The PDK used here is ASAP7 with modified .lib files: the timing, capacitance and power values were changed, while the .lef, .gds and wire RC files are unchanged. All results below are for the modified .lib, and differ from what the original PDK gives.

[src/rtl/stream_in_port.sv]
// stream_in_port: AXI4-Stream video receiver that frames pixels into a FIFO with line/frame alignment flags
module stream_in_port #(
   parameter int DSIZE = 24
) (
   input  logic             clock,
   input  logic             rst,
   input  logic [15:0]      vactive,
   input  logic [15:0]      hactive,
   input  logic [DSIZE-1:0] axi_tdata,
   input  logic             axi_tvalid,
   output logic             axi_tready,
   input  logic             axi_tuser,
   input  logic             axi_tlast,
   input  logic             fifo_full,
   output logic             wr_en,
   output logic [DSIZE-1:0] wr_data,
   output logic             falign,
   output logic             lalign,
   output logic             ealign,
   output logic             err_sof_early,
   output logic             err_eol_early,
   output logic             err_eol_late,
   output logic [15:0]      line_cnt,
   output logic [15:0]      pix_cnt
);
   typedef enum logic [1:0] {WAIT_SOF, ACTIVE, DROP} state_t;
   state_t state;
   logic en, acc, sof, dims_ok, wr, exp_eol, last_line;
   logic [15:0] hact_q, vact_q, hl, vl, p, l;
   // en holds ready low through reset and releases it one cycle later
   assign axi_tready = en & (state != ACTIVE | ~fifo_full);
   always_comb begin
      acc = axi_tvalid & axi_tready;
      sof = acc & axi_tuser;
      dims_ok = hactive != '0 && vactive != '0;
      hl = sof ? hactive : hact_q;
      vl = sof ? vactive : vact_q;
      p = sof ? '0 : pix_cnt;
      l = sof ? '0 : line_cnt;
      wr = sof ? dims_ok : acc & state == ACTIVE;
      exp_eol = p == hl - 16'd1;
      last_line = l == vl - 16'd1;
   end
   always_ff @(posedge clock) begin
      if (rst) begin
         state <= WAIT_SOF;
         en <= 1'b0;
         hact_q <= '0;
         vact_q <= '0;
         wr_en <= 1'b0;
         wr_data <= '0;
         falign <= 1'b0;
         lalign <= 1'b0;
         ealign <= 1'b0;
         err_sof_early <= 1'b0;
         err_eol_early <= 1'b0;
         err_eol_late <= 1'b0;
         line_cnt <= '0;
         pix_cnt <= '0;
      end else begin
         en <= 1'b1;
         wr_en <= wr;
         falign <= sof & dims_ok;
         lalign <= 1'b0;
         ealign <= 1'b0;
         err_sof_early <= sof & state != WAIT_SOF;
         err_eol_early <= 1'b0;
         err_eol_late <= 1'b0;
         if (sof) begin
            hact_q <= hactive;
            vact_q <= vactive;
         end
         if (wr) begin
            wr_data <= axi_tdata;
            if (axi_tlast | exp_eol) begin
               lalign <= 1'b1;
               err_eol_early <= ~exp_eol;
               err_eol_late <= ~axi_tlast;
               pix_cnt <= '0;
               if (!axi_tlast) begin
                  state <= DROP;
                  line_cnt <= l;
               end else begin
                  line_cnt <= l + 16'd1;
                  ealign <= last_line;
                  state <= last_line ? WAIT_SOF : ACTIVE;
               end
            end else begin
               pix_cnt <= p + 16'd1;
               line_cnt <= l;
               state <= ACTIVE;
            end
         end else if (sof) begin
            state <= WAIT_SOF;
         end else if (acc & state == DROP & axi_tlast) begin
            // overlong line finishes here; no write exists to carry ealign
            line_cnt <= line_cnt + 16'd1;
            pix_cnt <= '0;
            ealign <= last_line;
            state <= last_line ? WAIT_SOF : ACTIVE;
         end
      end
   end
endmodule
[config.mk]
export PLATFORM = asap7
export DESIGN_NAME = stream_in_port
export DESIGN_NICKNAME = d
export VERILOG_FILES = /design/src/rtl/stream_in_port.sv
export SDC_FILE = /design/constraint.sdc
export NUM_CORES = 1
export LEC_CHECK = 0
export BC_NLDM_LIB_FILES = /design/modified/asap7sc7p5t_AO_RVT_FF_nldm_211120.lib /design/modified/asap7sc7p5t_INVBUF_RVT_FF_nldm_220122.lib /design/modified/asap7sc7p5t_OA_RVT_FF_nldm_211120.lib /design/modified/asap7sc7p5t_SIMPLE_RVT_FF_nldm_211120.lib /design/modified/asap7sc7p5t_SEQ_RVT_FF_nldm_220123.lib
export BUFFER_PORTS_ARGS = -buffer_cell BUFx3_ASAP7_75t_R
export CORE_ASPECT_RATIO = 0.9
export CORE_MARGIN = 1
export CORE_UTILIZATION = 35
export CORNER = BC
export CTS_BUF_LIST = BUFx4_ASAP7_75t_R BUFx8_ASAP7_75t_R
export DETAILED_ROUTE_END_ITERATION = 10
export PLACE_DENSITY = 0.52
export SLEW_MARGIN = 0
export SYNTH_ARGS = -nofsm -noshare
export SYNTH_HDL_FRONTEND = slang
export SYNTH_SLANG_ARGS = --single-unit
export TNS_END_PERCENT = 30
[constraint.sdc]
# times in ps, capacitances in fF
create_clock -name clock -period 430 [get_ports clock]
set_clock_uncertainty 10 [all_clocks]
set_input_delay 43 -clock clock [delete_from_list [all_inputs] [get_ports clock]]
set_output_delay 43 -clock clock [all_outputs]
set_load 5 [all_outputs]
[asap7_excerpts/config.mk]
# From asap7/config.mk (excerpt)
# A value set with ?= is a default, which the design's own settings replace.
export DONT_USE_CELLS          = *x1p*_ASAP7* *xp*_ASAP7*
export DONT_USE_CELLS          += SDF* ICG*
export IO_PLACER_H             ?= M4
export IO_PLACER_V             ?= M5
export PLACE_DENSITY ?= 0.60
export MIN_ROUTING_LAYER       ?= M2
export MIN_CLK_ROUTING_LAYER   ?= M4
export MAX_ROUTING_LAYER       ?= M7
[asap7_excerpts/tech.lef]
# From asap7/lef/asap7_tech_1x_201209.lef (excerpt)
LAYER M2
  TYPE ROUTING ;
  DIRECTION HORIZONTAL ;
  WIDTH 0.018 ;
  PITCH 0.045 0.036 ;
END M2
LAYER M3
  TYPE ROUTING ;
  DIRECTION VERTICAL ;
  PITCH 0.036 ;
  WIDTH 0.018 ;
END M3
LAYER M4
  TYPE ROUTING ;
  DIRECTION HORIZONTAL ;
  PITCH 0.048 ;
  WIDTH 0.024 ;
END M4
LAYER M5
  TYPE ROUTING ;
  DIRECTION VERTICAL ;
  PITCH 0.048 ;
  WIDTH 0.024 ;
END M5
LAYER M6
  TYPE ROUTING ;
  DIRECTION HORIZONTAL ;
  PITCH 0.064 ;
  WIDTH 0.032 ;
END M6
LAYER M7
  TYPE ROUTING ;
  DIRECTION VERTICAL ;
  PITCH 0.064 ;
  WIDTH 0.032 ;
  TYPE ROUTING ;
  DIRECTION VERTICAL ;
END M7
# From asap7/lef/asap7sc7p5t_28_R_1x_220121a.lef (excerpt)
SITE asap7sc7p5t
  CLASS CORE ;
  SIZE 0.054 BY 0.270 ;
END asap7sc7p5t
[asap7_excerpts/setRC.tcl]
# From asap7/setRC.tcl (excerpt)
# Resistance in kohm and capacitance in fF, per um of wire. Final timing uses extracted values instead.
set_layer_rc -layer M2 -resistance 4.62311E-02 -capacitance 1.84542E-01
set_layer_rc -layer M3 -resistance 3.63251E-02 -capacitance 1.53955E-01
set_layer_rc -layer M4 -resistance 2.03083E-02 -capacitance 1.89434E-01
set_layer_rc -layer M5 -resistance 1.93005E-02 -capacitance 1.71593E-01
set_layer_rc -layer M6 -resistance 1.18619E-02 -capacitance 1.76146E-01
set_layer_rc -layer M7 -resistance 1.25311E-02 -capacitance 1.47030E-01
set_wire_rc -signal -resistance 3.23151E-02 -capacitance 1.73323E-01
set_wire_rc -clock -resistance 5.13971E-02 -capacitance 1.44549E-01
[asap7_excerpts/modified/cells.lib]
/* Modified .lib (not the original ASAP7 values) */
/* An excerpt, not the whole library; the values are the modified ones that the flow read. It holds,
   for a selection of cell families, the type with the most total area after synthesis (run 1). It
   also covers part of the worst setup path after layout (run 1). Some of that path's arcs have
   their delay table, with only the index points near the path's slews and loads. Of an arc's
   conditions, only those that set its delay on the path are kept. Further tables are examples, with
   their first few index points only. All files have the units and conditions of the first. Other
   cells, attributes and tables are omitted. */
/* /design/modified/asap7sc7p5t_AO_RVT_FF_nldm_211120.lib (modified) */
library (asap7sc7p5t_AO_RVT_FF_nldm_211120) {
  delay_model : table_lookup;
  capacitive_load_unit (1,ff);
  leakage_power_unit : "1pW";
  time_unit : "1ps";
  voltage_unit : "1V";
  nom_voltage : 0.77;
  lu_table_template (delay_template_7x7_x1) {
    variable_1 : input_net_transition;
    variable_2 : total_output_net_capacitance;
  }
  power_lut_template (power_template_7x7_x1) {
    variable_1 : input_transition_time;
    variable_2 : total_output_net_capacitance;
  }
  cell (AO21x1_ASAP7_75t_R) {
    area : 0.08748;
    leakage_power () {
      value : 81.1949;
    }
    pin (Y) {
      direction : output;
      function : "(A1 * A2) + (B)";
      timing () {
        related_pin : "A2";
        timing_sense : positive_unate;
        timing_type : combinational;
        cell_fall (delay_template_7x7_x1) {
          index_1 ("40, 80, 160");
          index_2 ("0.72, 1.44");
          values ( \
            "18.4182, 20.3804", \
            "23.061, 25.1145", \
            "29.7338, 31.9929" \
          );
        }
      }
      internal_power () {
        related_pin : "B";
        when : "(!A1 * !A2)";
        rise_power (power_template_7x7_x1) {
          index_1 ("5, 10, 20");
          index_2 ("0.72, 1.44, 2.88");
          values ( \
            "0.113352, 0.118685, 0.12331", \
            "0.10791, 0.112298, 0.117084", \
            "0.104723, 0.1087, 0.113755" \
          );
        }
      }
    }
    pin (A1) {
      direction : input;
      capacitance : 0.570407;
    }
    pin (A2) {
      direction : input;
      capacitance : 0.583439;
    }
    pin (B) {
      direction : input;
      capacitance : 0.583706;
    }
  }
}
/* /design/modified/asap7sc7p5t_INVBUF_RVT_FF_nldm_220122.lib (modified) */
library (asap7sc7p5t_INVBUF_RVT_FF_nldm_211120) {
  lu_table_template (delay_template_7x7_x1) {
    variable_1 : input_net_transition;
    variable_2 : total_output_net_capacitance;
  }
  cell (BUFx2_ASAP7_75t_R) {
    area : 0.0729;
    leakage_power () {
      value : 113.942;
    }
    pin (Y) {
      direction : output;
      function : "A";
      timing () {
        related_pin : "A";
        timing_sense : positive_unate;
        timing_type : combinational;
        cell_rise (delay_template_7x7_x1) {
          index_1 ("5, 10");
          index_2 ("1.44, 2.88, 5.76");
          values ( \
            "8.72644, 10.2991, 13.0879", \
            "9.775, 11.3437, 14.1341" \
          );
        }
      }
    }
    pin (A) {
      direction : input;
      capacitance : 0.646287;
    }
  }
  cell (INVx1_ASAP7_75t_R) {
    area : 0.04374;
    leakage_power () {
      value : 30.9854;
    }
    pin (Y) {
      direction : output;
      function : "!A";
    }
    pin (A) {
      direction : input;
      capacitance : 0.546973;
    }
  }
  cell (INVx3_ASAP7_75t_R) {
    area : 0.0729;
    pin (Y) {
      direction : output;
      function : "!A";
      timing () {
        related_pin : "A";
        timing_sense : negative_unate;
        timing_type : combinational;
        cell_rise (delay_template_7x7_x1) {
          index_1 ("5, 10");
          index_2 ("5.76, 11.52, 23.04");
          values ( \
            "10.5458, 17.1037, 30.1078", \
            "12.7403, 19.3958, 32.2044" \
          );
        }
      }
    }
    pin (A) {
      direction : input;
      capacitance : 1.56756;
    }
  }
}
/* /design/modified/asap7sc7p5t_OA_RVT_FF_nldm_211120.lib (modified) */
library (asap7sc7p5t_OA_RVT_FF_nldm_211120) {
  lu_table_template (delay_template_7x7_x1) {
    variable_1 : input_net_transition;
    variable_2 : total_output_net_capacitance;
  }
  power_lut_template (power_template_7x7_x1) {
    variable_1 : input_transition_time;
    variable_2 : total_output_net_capacitance;
  }
  cell (OA211x2_ASAP7_75t_R) {
    area : 0.11664;
    leakage_power () {
      value : 187.878;
    }
    pin (Y) {
      direction : output;
      function : "(A1 * B * C) + (A2 * B * C)";
      internal_power () {
        related_pin : "C";
        when : "(!A1 * A2 * B)";
        rise_power (power_template_7x7_x1) {
          index_1 ("5, 10");
          index_2 ("1.44, 2.88");
          values ( \
            "0.198334, 0.203519", \
            "0.196495, 0.201504" \
          );
        }
      }
    }
    pin (A1) {
      direction : input;
      capacitance : 0.487049;
    }
    pin (A2) {
      direction : input;
      capacitance : 0.513377;
    }
    pin (B) {
      direction : input;
      capacitance : 0.393315;
    }
    pin (C) {
      direction : input;
      capacitance : 0.402535;
    }
  }
  cell (OA21x2_ASAP7_75t_R) {
    area : 0.10206;
    pin (Y) {
      direction : output;
      function : "(A1 * B) + (A2 * B)";
      timing () {
        related_pin : "A2";
        timing_sense : positive_unate;
        timing_type : combinational;
        cell_rise (delay_template_7x7_x1) {
          index_1 ("40, 80");
          index_2 ("1.44, 2.88, 5.76");
          values ( \
            "18.2084, 20.2612, 23.766", \
            "22.1112, 24.198, 27.7132" \
          );
        }
      }
    }
    pin (A1) {
      direction : input;
      capacitance : 0.556521;
    }
    pin (A2) {
      direction : input;
      capacitance : 0.583641;
    }
    pin (B) {
      direction : input;
      capacitance : 0.572689;
    }
  }
}
/* /design/modified/asap7sc7p5t_SIMPLE_RVT_FF_nldm_211120.lib (modified) */
library (asap7sc7p5t_SIMPLE_RVT_FF_nldm_250407) {
  lu_table_template (delay_template_7x7) {
    variable_1 : input_net_transition;
    variable_2 : total_output_net_capacitance;
  }
  cell (AND2x4_ASAP7_75t_R) {
    area : 0.1458;
    pin (Y) {
      direction : output;
      function : "(A * B)";
      timing () {
        related_pin : "A";
        timing_sense : positive_unate;
        timing_type : combinational;
        cell_rise (delay_template_7x7) {
          index_1 ("20, 40, 80");
          index_2 ("23.04, 46.08, 92.16");
          values ( \
            "35.7373, 53.1162, 87.6548", \
            "38.6994, 56.1311, 90.6685", \
            "42.5609, 60.0542, 94.6683" \
          );
        }
      }
    }
    pin (A) {
      direction : input;
      capacitance : 1.21855;
    }
    pin (B) {
      direction : input;
      capacitance : 1.17428;
    }
  }
  cell (AND3x1_ASAP7_75t_R) {
    area : 0.08748;
    cell_leakage_power : 70.2857;
    leakage_power () {
      value : 70.2857;
    }
    pin (Y) {
      direction : output;
      function : "(A * B * C)";
    }
    pin (A) {
      direction : input;
      capacitance : 0.705588;
    }
    pin (B) {
      direction : input;
      capacitance : 0.661443;
    }
    pin (C) {
      direction : input;
      capacitance : 0.69705;
    }
  }
  cell (NAND2x1_ASAP7_75t_R) {
    area : 0.08748;
    cell_leakage_power : 102.962;
    leakage_power () {
      value : 102.962;
    }
    pin (Y) {
      direction : output;
      function : "(!A) + (!B)";
      timing () {
        related_pin : "A";
        timing_sense : negative_unate;
        timing_type : combinational;
        cell_rise (delay_template_7x7) {
          index_1 ("5, 10");
          index_2 ("0.72, 1.44");
          values ( \
            "7.67739, 9.65963", \
            "9.30004, 11.2941" \
          );
        }
      }
    }
    pin (A) {
      direction : input;
      capacitance : 1.29478;
    }
    pin (B) {
      direction : input;
      capacitance : 1.29666;
    }
  }
  cell (NOR2x1_ASAP7_75t_R) {
    area : 0.08748;
    cell_leakage_power : 60.0935;
    leakage_power () {
      value : 60.0935;
    }
    pin (Y) {
      direction : output;
      function : "(!A * !B)";
      timing () {
        related_pin : "A";
        timing_sense : negative_unate;
        timing_type : combinational;
        cell_rise (delay_template_7x7) {
          index_1 ("5, 10");
          index_2 ("0.72, 1.44, 2.88");
          values ( \
            "6.6585, 8.51233, 12.1382", \
            "7.85451, 9.76751, 13.4115" \
          );
        }
      }
    }
    pin (A) {
      direction : input;
      capacitance : 0.936918;
    }
    pin (B) {
      direction : input;
      capacitance : 0.949603;
    }
  }
  cell (OR3x1_ASAP7_75t_R) {
    area : 0.08748;
    cell_leakage_power : 98.289;
    leakage_power () {
      value : 98.289;
    }
    pin (Y) {
      direction : output;
      function : "(A) + (B) + (C)";
      timing () {
        related_pin : "A";
        timing_sense : positive_unate;
        timing_type : combinational;
        cell_rise (delay_template_7x7) {
          index_1 ("5, 10, 20");
          index_2 ("0.72, 1.44, 2.88");
          values ( \
            "6.79016, 8.20495, 10.8567", \
            "7.7467, 9.16327, 11.8202", \
            "9.05325, 10.4902, 13.1835" \
          );
        }
      }
    }
    pin (A) {
      direction : input;
      capacitance : 0.516419;
    }
    pin (B) {
      direction : input;
      capacitance : 0.484418;
    }
    pin (C) {
      direction : input;
      capacitance : 0.510552;
    }
  }
  cell (XNOR2x1_ASAP7_75t_R) {
    area : 0.17496;
    pin (Y) {
      direction : output;
      function : "(A * B) + (!A * !B)";
      timing () {
        related_pin : "B";
        timing_sense : positive_unate;
        timing_type : combinational;
        when : "A";
        cell_rise (delay_template_7x7) {
          index_1 ("20, 40");
          index_2 ("0.72, 1.44, 2.88");
          values ( \
            "20.8725, 22.6645, 25.7125", \
            "24.0092, 25.8354, 28.9473" \
          );
        }
      }
    }
    pin (A) {
      direction : input;
      capacitance : 1.84934;
    }
    pin (B) {
      direction : input;
      capacitance : 1.86916;
    }
  }
  cell (XNOR2x2_ASAP7_75t_R) {
    area : 0.16038;
    cell_leakage_power : 196.044;
    leakage_power () {
      value : 196.044;
    }
    pin (Y) {
      direction : output;
      function : "(A * B) + (!A * !B)";
    }
    pin (A) {
      direction : input;
      capacitance : 1.19046;
    }
    pin (B) {
      direction : input;
      capacitance : 1.11577;
    }
  }
}
/* /design/modified/asap7sc7p5t_SEQ_RVT_FF_nldm_220123.lib (modified) */
library (asap7sc7p5t_SEQ_RVT_FF_nldm_220123) {
  lu_table_template (delay_template_7x7) {
    variable_1 : input_net_transition;
    variable_2 : total_output_net_capacitance;
  }
  power_lut_template (passive_power_template_7x1) {
    variable_1 : input_transition_time;
  }
  cell (DFFHQNx1_ASAP7_75t_R) {
    area : 0.2916;
    leakage_power () {
      value : 146.177;
    }
    pin (QN) {
      direction : output;
      function : "IQN";
      timing () {
        related_pin : "CLK";
        timing_sense : non_unate;
        timing_type : rising_edge;
        cell_rise (delay_template_7x7) {
          index_1 ("20, 40, 80");
          index_2 ("1.44, 2.88, 5.76");
          values ( \
            "35.8657, 40.6035, 48.5363", \
            "39.0951, 43.8312, 51.763", \
            "43.2917, 48.0288, 55.9618" \
          );
        }
      }
    }
    pin (CLK) {
      direction : input;
      capacitance : 0.568991;
      internal_power () {
        when : "(!D * !QN)";
        fall_power (passive_power_template_7x1) {
          index_1 ("5, 10");
          values ( \
            "0.540154, 0.535794" \
          );
        }
      }
    }
    pin (D) {
      direction : input;
      capacitance : 0.677272;
    }
    ff (IQN,IQNN) {
      clocked_on : "CLK";
      next_state : "!D";
    }
  }
}
Results with the modified .lib:
# Cells and area after synthesis (run 1), for the excerpt's cell types
# synth_cells_by_type
cell,n,total_area_um2
DFFHQNx1,98,28.577
AO21x1,96,8.398
OA211x2,54,6.299
XNOR2x2,33,5.293
INVx1,104,4.549
OR3x1,48,4.199
OA21x2,39,3.980
NOR2x1,41,3.587
BUFx2,49,3.572
AND3x1,32,2.799
NAND2x1,31,2.712
XNOR2x1,2,0.350
AND2x4,1,0.146
INVx3,1,0.073
types not in the excerpt (30),190,22.716
all cells,819,97.249

# Cell delays on the worst setup path of the routed design (run 1)
# With extracted wires. A load is pins plus wire; the timer also models wire resistance, so a delay can differ from the table's value at that load.
# layout_path_start
path_type,register to register
launch_clk_at_ps,36.1
# layout_arcs
cell,arc,edges,input_wire_delay_ps,input_slew_ps,load_cap_fF,arc_delay_ps,out_arrival_ps
DFFHQNx1,CLK->QN,rise->rise,0.0,20.2,2.53,39.4,75.5
INVx2,A->Y,rise->fall,0.2,21.0,3.17,13.3,88.9
AO31x2,A2->Y,fall->fall,0.2,16.6,2.59,15.8,105.0
INVx3,A->Y,fall->rise,0.3,8.8,18.02,22.9,128.1
AND2x4,A->Y,rise->rise,3.0,53.6,23.41,36.4,167.6
OA21x2,A2->Y,rise->rise,7.0,52.4,5.39,24.2,198.8
AND5x1,B->Y,rise->rise,0.9,17.4,1.88,36.4,236.1
XNOR2x1,B->Y,rise->rise,0.1,21.1,1.93,23.9,260.0
AND5x2,D->Y,rise->rise,0.1,22.9,4.82,41.8,301.9
AOI211x1,A1->Y,rise->fall,0.5,25.2,11.52,50.2,352.7
AO21x1,A2->Y,fall->fall,2.6,100.9,0.67,24.7,379.9
AO33x2,B1->Y,fall->fall,0.1,7.8,0.78,23.1,403.1
# layout_path_end
t_arrival_ps,403.1
required_ps,454.8
path_slack_ps,51.7

Results with the modified .lib:
==> summary.txt, run 1 <==
Wire per inst - 2.475 um
CTS H-tree lvls - 3
Area Growth Syn to Fin - 15.19%
CTS tree - done
Crit-path slowest cell - AOI211x1
Synthesized area - 97.25 um^2
Final Util - 40.88%
Cells after Synth - 819
Sequential Power Share - 37.8%
Seq/Total Area, Yosys - 29.39%
Post-CTS setup buffer count - 0
Worst vdd ir - 2.038 mV
Most frequent cell after synthesis - INVx1
Number of max-cap violations - 0
CP max stage delay - 50 ps
First-pass GRT wire length - 3905 um
Hpwl dp - 1867 um
Routed vias - 8,031
PortBufs - 125
Switching part of the total - 38.89%
CTS resizes - 0
P_sw - 0.2840 mW
Die X - 19.57 um
Clk sinks - 98
Tot GR Track Use - 8.780%
RSZ-0062 raised after global routing - false
Setup total negative slack - 0 ps
Final WL - 2574 um
Syn nets - 881
Post-cts hold buffer count - 0
WP data arrival - 403 ps
Buffer depth of the longest clock path - 2
Root buf cell - BUFx4
Synth unique cells - 44
Cts bufs inserted - 9
Largest net degree at the start of global routing - 40
NumNets Final - 981
Final worst path period share - 87.98%
Antenna cells - 0
Worst Hold Class - primary input to flip-flop
Static leakage - 91.39 nW
Vias in the first global route - 7,080
Design Power - 0.7302 mW
Clock share of power - 30.9%
Synth warnings - 1
Initial detailed-routing violation count - 191
# DRC - 0
Core area - 274.0 um^2
RD Place Congestion - 0.5822
Final Hold Viols - 0
Post-synth top cells - INVx1 (104), DFFHQNx1 (98), AO21x1 (96)
Yosys top cell area share - 29.39%
CP max FO - 28
Initial Util - 35.49%
Post-synthesis average cell area - 0.1187 um^2
I/O pin count - 126
Final slew viol count - 0
Tmin final - 378.3 ps
Vias/cell - 7.722
Max Fclk - 2643 MHz
Hold Slack - 9.017 ps
Power Density - 6519 nW/um^2
Synthesized flop and latch total - 98
Full die area - 348.6 um^2
First-pass DRT Iterations - 4
CP Data Required Time - 455 ps
Clk Latency, worst-skew pair - 37 ps
Slew margin rel. - 68.25%
Yosys top cell by area - DFFHQNx1
Fillers - 1,466
Clk pin slew, worst setup/hold paths - 20 ps
Dpl cell area - 109.1 um^2
Type of origin of the critical path - flip-flop
Most area-consuming cells after synthesis - DFFHQNx1 (29%), AO21x1 (8.6%), OA211x2 (6.5%), XNOR2x2 (5.4%), INVx1 (4.7%)
Primary FF master, synth - DFFHQNx1
Finish-stage setup viols - 0
DP Cell Count - 1,024
Ys async rst share - 0%
Crit. End Element - flip-flop
Ordered cell list for the critical path - INVx2 > AO31x2 > INVx3 > AND2x4 > OA21x2 > AND5x1 > XNOR2x1 > AND5x2 > AOI211x1 > AO21x1 > AO33x2
Critical path class - flip-flop to flip-flop
Outcome - finished, final reports clean
Combinational group share of total power - 31.4%
Die H - 17.81 um
Share of cells above drive strength 1 - 38.53%
Rows - 58
Remaining global-route overflow - 0
Final instance area - 112.0 um^2
Min setup slack post-route - 51.67 ps
Worst slew pin tran - 101.6 ps
Non-Filler Instances - 1,040
Worst slack at placement - 55.66 ps
Routed Antenna Nets - 0
Cell-internal power - 0.4461 mW
kinds of logic after synthesis:
family / after synthesis / synth area share, %
flops: 98 / 29.39
simple gates: 262 / 25.68
compound gates: 249 / 27.50
xor+xnor: 53 / 8.771
buf+inv: 157 / 8.666
path summary, 6_finish.rpt:
kind                   start         end  slack [ps]  cells past startpoint
hold reg to reg   wr_data[0]  wr_data[0]          36                      2
setup / recovery    state[0]  pix_cnt[3]          52                     11
setup reg to reg    state[0]  pix_cnt[3]          52                     11
hold / removal    hactive[2]   hact_q[2]           9                      2
per-layer routing:
layer  global-route usage (%)  vias up  wire (um)
M1                          -     3094          -
M2                      23.24     4416       1191
M3                      15.77      442       1122
M4                      2.346       79        204
M5                      1.677        0         56
M6                          0        0          0
M7                          0        -          0
layout by cell type, fill, tap and decap left out, drive strengths merged, types with 11 or more instances in the layout:
cell type	count
AND2	25
AND3	34
AND4	14
AND5	15
AO21	96
AO32	11
BUF	149
DFFHQN	98
INV	108
NAND2	32
NOR2	41
OA21	39
OA211	54
OAI21	18
OR2	16
OR3	49
OR4	20
OR5	11
XNOR2	35
XOR2	18
power by group through the flow:
stage	sequential, mW	clock, mW	combinational, mW
5_1_grt	0.276	0.240	0.239
6_report	0.276	0.225	0.229
2_1_floorplan	0.284	0	0.183
3_5_place_dp	0.286	0	0.229
4_1_cts	0.276	0.230	0.230
3_3_place_gp	0.286	0	0.229
flip-flops by register name (all words and copies together), names as in the netlist:
signal / cells
lalign: 1
falign: 1
en: 1
line_cnt: 16
wr_data: 24
err_sof_early: 1
state: 2
hact_q: 16
vact_q: 16
err_eol_late: 1
pix_cnt: 16
ealign: 1
err_eol_early: 1
wr_en: 1
worst max-delay path, delay by kind of cell, from the launching register on:
kind | cells | cell delay [ps]
flops | 1 | 39
buf+inv | 2 | 36
simple gates | 3 | 115
compound gates | 5 | 138
xor+xnor | 1 | 24
final cells by class:
class	instances	area, um^2	share of cell area, %
repair buffers	140	12.25	10.93
clock inverters	7	1.968	1.757
inverters	106	4.680	4.178
well taps	116	3.383	3.020
flip-flops and latches	98	28.58	25.51
clock buffers	9	0.9185	0.8200
multi-input cells	564	60.24	53.78
(Power assumes the default switching activity.)
==> run 2: changes to the inputs <==
ABC_AREA = 1   (was not set)
PLACE_DENSITY = 0.51   (was 0.52)
Results with the modified .lib:
==> run 2 against run 1 <==
Effect of this change:
- clock power fell by 6%
- wire length is 6.7% higher
- final cell count up 14%
- worst setup slack improved by 11 ps
- critical endpoint is now pix_cnt[1]
==> summary.txt, run 2 <==
Outcome - finished, final reports clean
Cells after Synth - 962
Worst Hold Class - primary input to flip-flop
PortBufs - 125
Worst vdd ir - 2.622 mV
DR WL M4 - 223 um
Fillers - 1,614
Top reg by flops - wr_data
Post-synthesis average cell area - 0.1133 um^2
P_sw - 0.3373 mW
Type of origin of the critical path - flip-flop
Routed length on M2 - 1354 um
Final Hold Viols - 0
Synthesized area - 109.0 um^2
Number of flip-flops in the largest register - 24
Post-CTS setup buffer count - 0
Routed vias - 8,513
Buffer depth of the longest clock path - 2
Die H - 18.74 um
Dpl cell area - 120.3 um^2
Clk pin slew, worst setup/hold paths - 19 ps
Cell-internal power - 0.4554 mW
Antenna cells - 0
Hold Slack - 7.492 ps
Clock share of power - 26.7%
Most frequent cell after synthesis - INVx1
Commonest non-fill, non-tap cell in the layout - BUFx3
Die X - 20.60 um
Sequential Power Share - 35.0%
Wire per inst - 2.312 um
Tot GR Track Use - 8.583%
Clk sinks - 98
Post-cts hold buffer count - 0
Syn nets - 1,024
Synth warnings - 1
Core area - 305.9 um^2
Yosys top cell by area - DFFHQNx1
Final slew viol count - 0
Switching part of the total - 42.55%
I/O pin count - 126
Largest net degree at the start of global routing - 53
Final instance area - 122.9 um^2
Setup total negative slack - 0 ps
Crit. End Element - flip-flop
Routed Antenna Nets - 0
Vias in the first global route - 7,424
Combinational group share of total power - 38.2%
Synth unique cells - 38
CTS H-tree lvls - 3
RD Place Congestion - 0.5790
Worst slew pin tran - 121.6 ps
Seq/Total Area, Yosys - 26.21%
Share of cells above drive strength 1 - 32.74%
Yosys top cell area share - 26.21%
NumNets Final - 1,123
Synthesized flop and latch total - 98
Post-synth top cells - INVx1 (128), NOR2x1 (125), DFFHQNx1 (98)
Full die area - 386.2 um^2
Tmin final - 367.2 ps
Remaining global-route overflow - 0
Most frequent cells in the layout - BUFx3 (135), INVx1 (129), NOR2x1 (125), DFFHQNx1 (98), OA21x2 (95)
Most area-consuming cells after synthesis - DFFHQNx1 (26%), NOR2x1 (10%), OA21x2 (8.9%), OAI21x1 (7.9%), OR4x1 (5.2%)
# DRC - 0
Reg2reg setup slack - 63 ps
Primary FF master, synth - DFFHQNx1
Root buf cell - BUFx4
Initial Util - 35.63%
CP max FO - 21
WP data arrival - 382 ps
First-pass DRT Iterations - 3
Ys async rst share - 0%
Initial detailed-routing violation count - 150
Power Density - 6453 nW/um^2
Slew margin rel. - 62.00%
Hpwl dp - 2102 um
Cts bufs inserted - 9
Static leakage - 101.7 nW
Vias/cell - 7.166
Min setup slack post-route - 62.76 ps
Finish-stage setup viols - 0
Critical path class - flip-flop to flip-flop
M3 Wirelength - 1114 um
CP Data Required Time - 445 ps
First-pass GRT wire length - 4178 um
CTS tree - done
Final WL - 2747 um
RSZ-0062 raised after global routing - false
Final worst path period share - 85.40%
CTS resizes - 0
Clk Latency, worst-skew pair - 36 ps
Rows - 61
Max Fclk - 2723 MHz
Number of max-cap violations - 0
Worst slack at placement - 65.95 ps
Area Growth Syn to Fin - 12.69%
==> run 2: cell types whose count changed in the layout (fill, tap and decap cells not counted), sizes merged, moves of 26 or more <==
cell,previous run,this run
OR3,49,23
XNOR2,35,3
OR4,20,56
INV,108,142
NAND2,32,67
AO21,96,48
OAI21,18,74
NOR2,41,130
AOI21,8,47
OA21,39,95
OA211,54,4
==> run 2: per-layer routing <==
| metal | vias up | part of all wire, % | global-route usage, % |
|---|---|---|---|
| M1 | 3399 | - | - |
| M2 | 4639 | 49 | 23.48 |
| M3 | 422 | 41 | 14.27 |
| M4 | 53 | 8.1 | 2.663 |
| M5 | 0 | 2.0 | 1.672 |
| M6 | 0 | 0 | 0 |
| M7 | - | 0 | 0 |
==> run 2: through the flow <==
stage | power [mW] | cells | util [%]
after detailed placement | 0.5904 | 1172 | 39.33
after global routing | 0.8223 | 1188 | 40.15
after CTS | 0.7990 | 1188 | 40.15
final | 0.7928 | 1188 | 40.15
after floorplan | 0.5411 | 962 | -
after global placement | 0.5908 | 1172 | 39.33
==> run 2: layout make-up <==
type,count,area (um^2),share of cell area (%)
clock buffer,9,0.9185,0.7477
clock inverter,7,1.604,1.305
inverter,139,6.255,5.091
multi-input combinational,677,69.98,56.97
sequential,98,28.58,23.26
tap,122,3.558,2.896
timing repair buffer,136,11.96,9.732
==> run 2: worst paths after layout <==
path / cells past startpoint / to / start
max reg2reg: 17 / pix_cnt[1] / state[1]
min reg2reg: 3 / vact_q[10] / vact_q[10]
max: 17 / pix_cnt[1] / state[1]
min: 2 / err_eol_late / axi_tlast
==> run 2: logic make-up after synthesis <==
kind of cell | Yosys count | share of synthesized area [%]
simple gates | 369 | 32.34
compound gates | 281 | 27.75
buf+inv | 187 | 9.710
flops | 98 | 26.21
xor+xnor | 27 | 3.986
==> run 2: power groups by stage <==
| stage | sequential (mW) | combinational, mW | clock (mW) |
|---|---|---|---|
| finish | 0.278 | 0.303 | 0.212 |
| global placement | 0.287 | 0.304 | 0 |
| global route | 0.278 | 0.318 | 0.226 |
| floorplan | 0.286 | 0.255 | 0 |
| detailed placement | 0.287 | 0.304 | 0 |
| CTS | 0.278 | 0.304 | 0.217 |
==> run 2: worst max-delay path, cell delays in order, from the launching register on <==
cell      delay, ps
DFFHQNx1         36
INVx3            11
OR2x2            14
OAI21x1          37
NOR3x2           39
BUFx3            21
OAI21x1          16
OR3x1            24
OR2x2            22
OR2x2            14
NOR2x1            6
OR2x2            11
OAI21x1           4
OR2x2             9
OR2x2             9
OAI21x1          27
OR3x1            23
AOI21x1           7
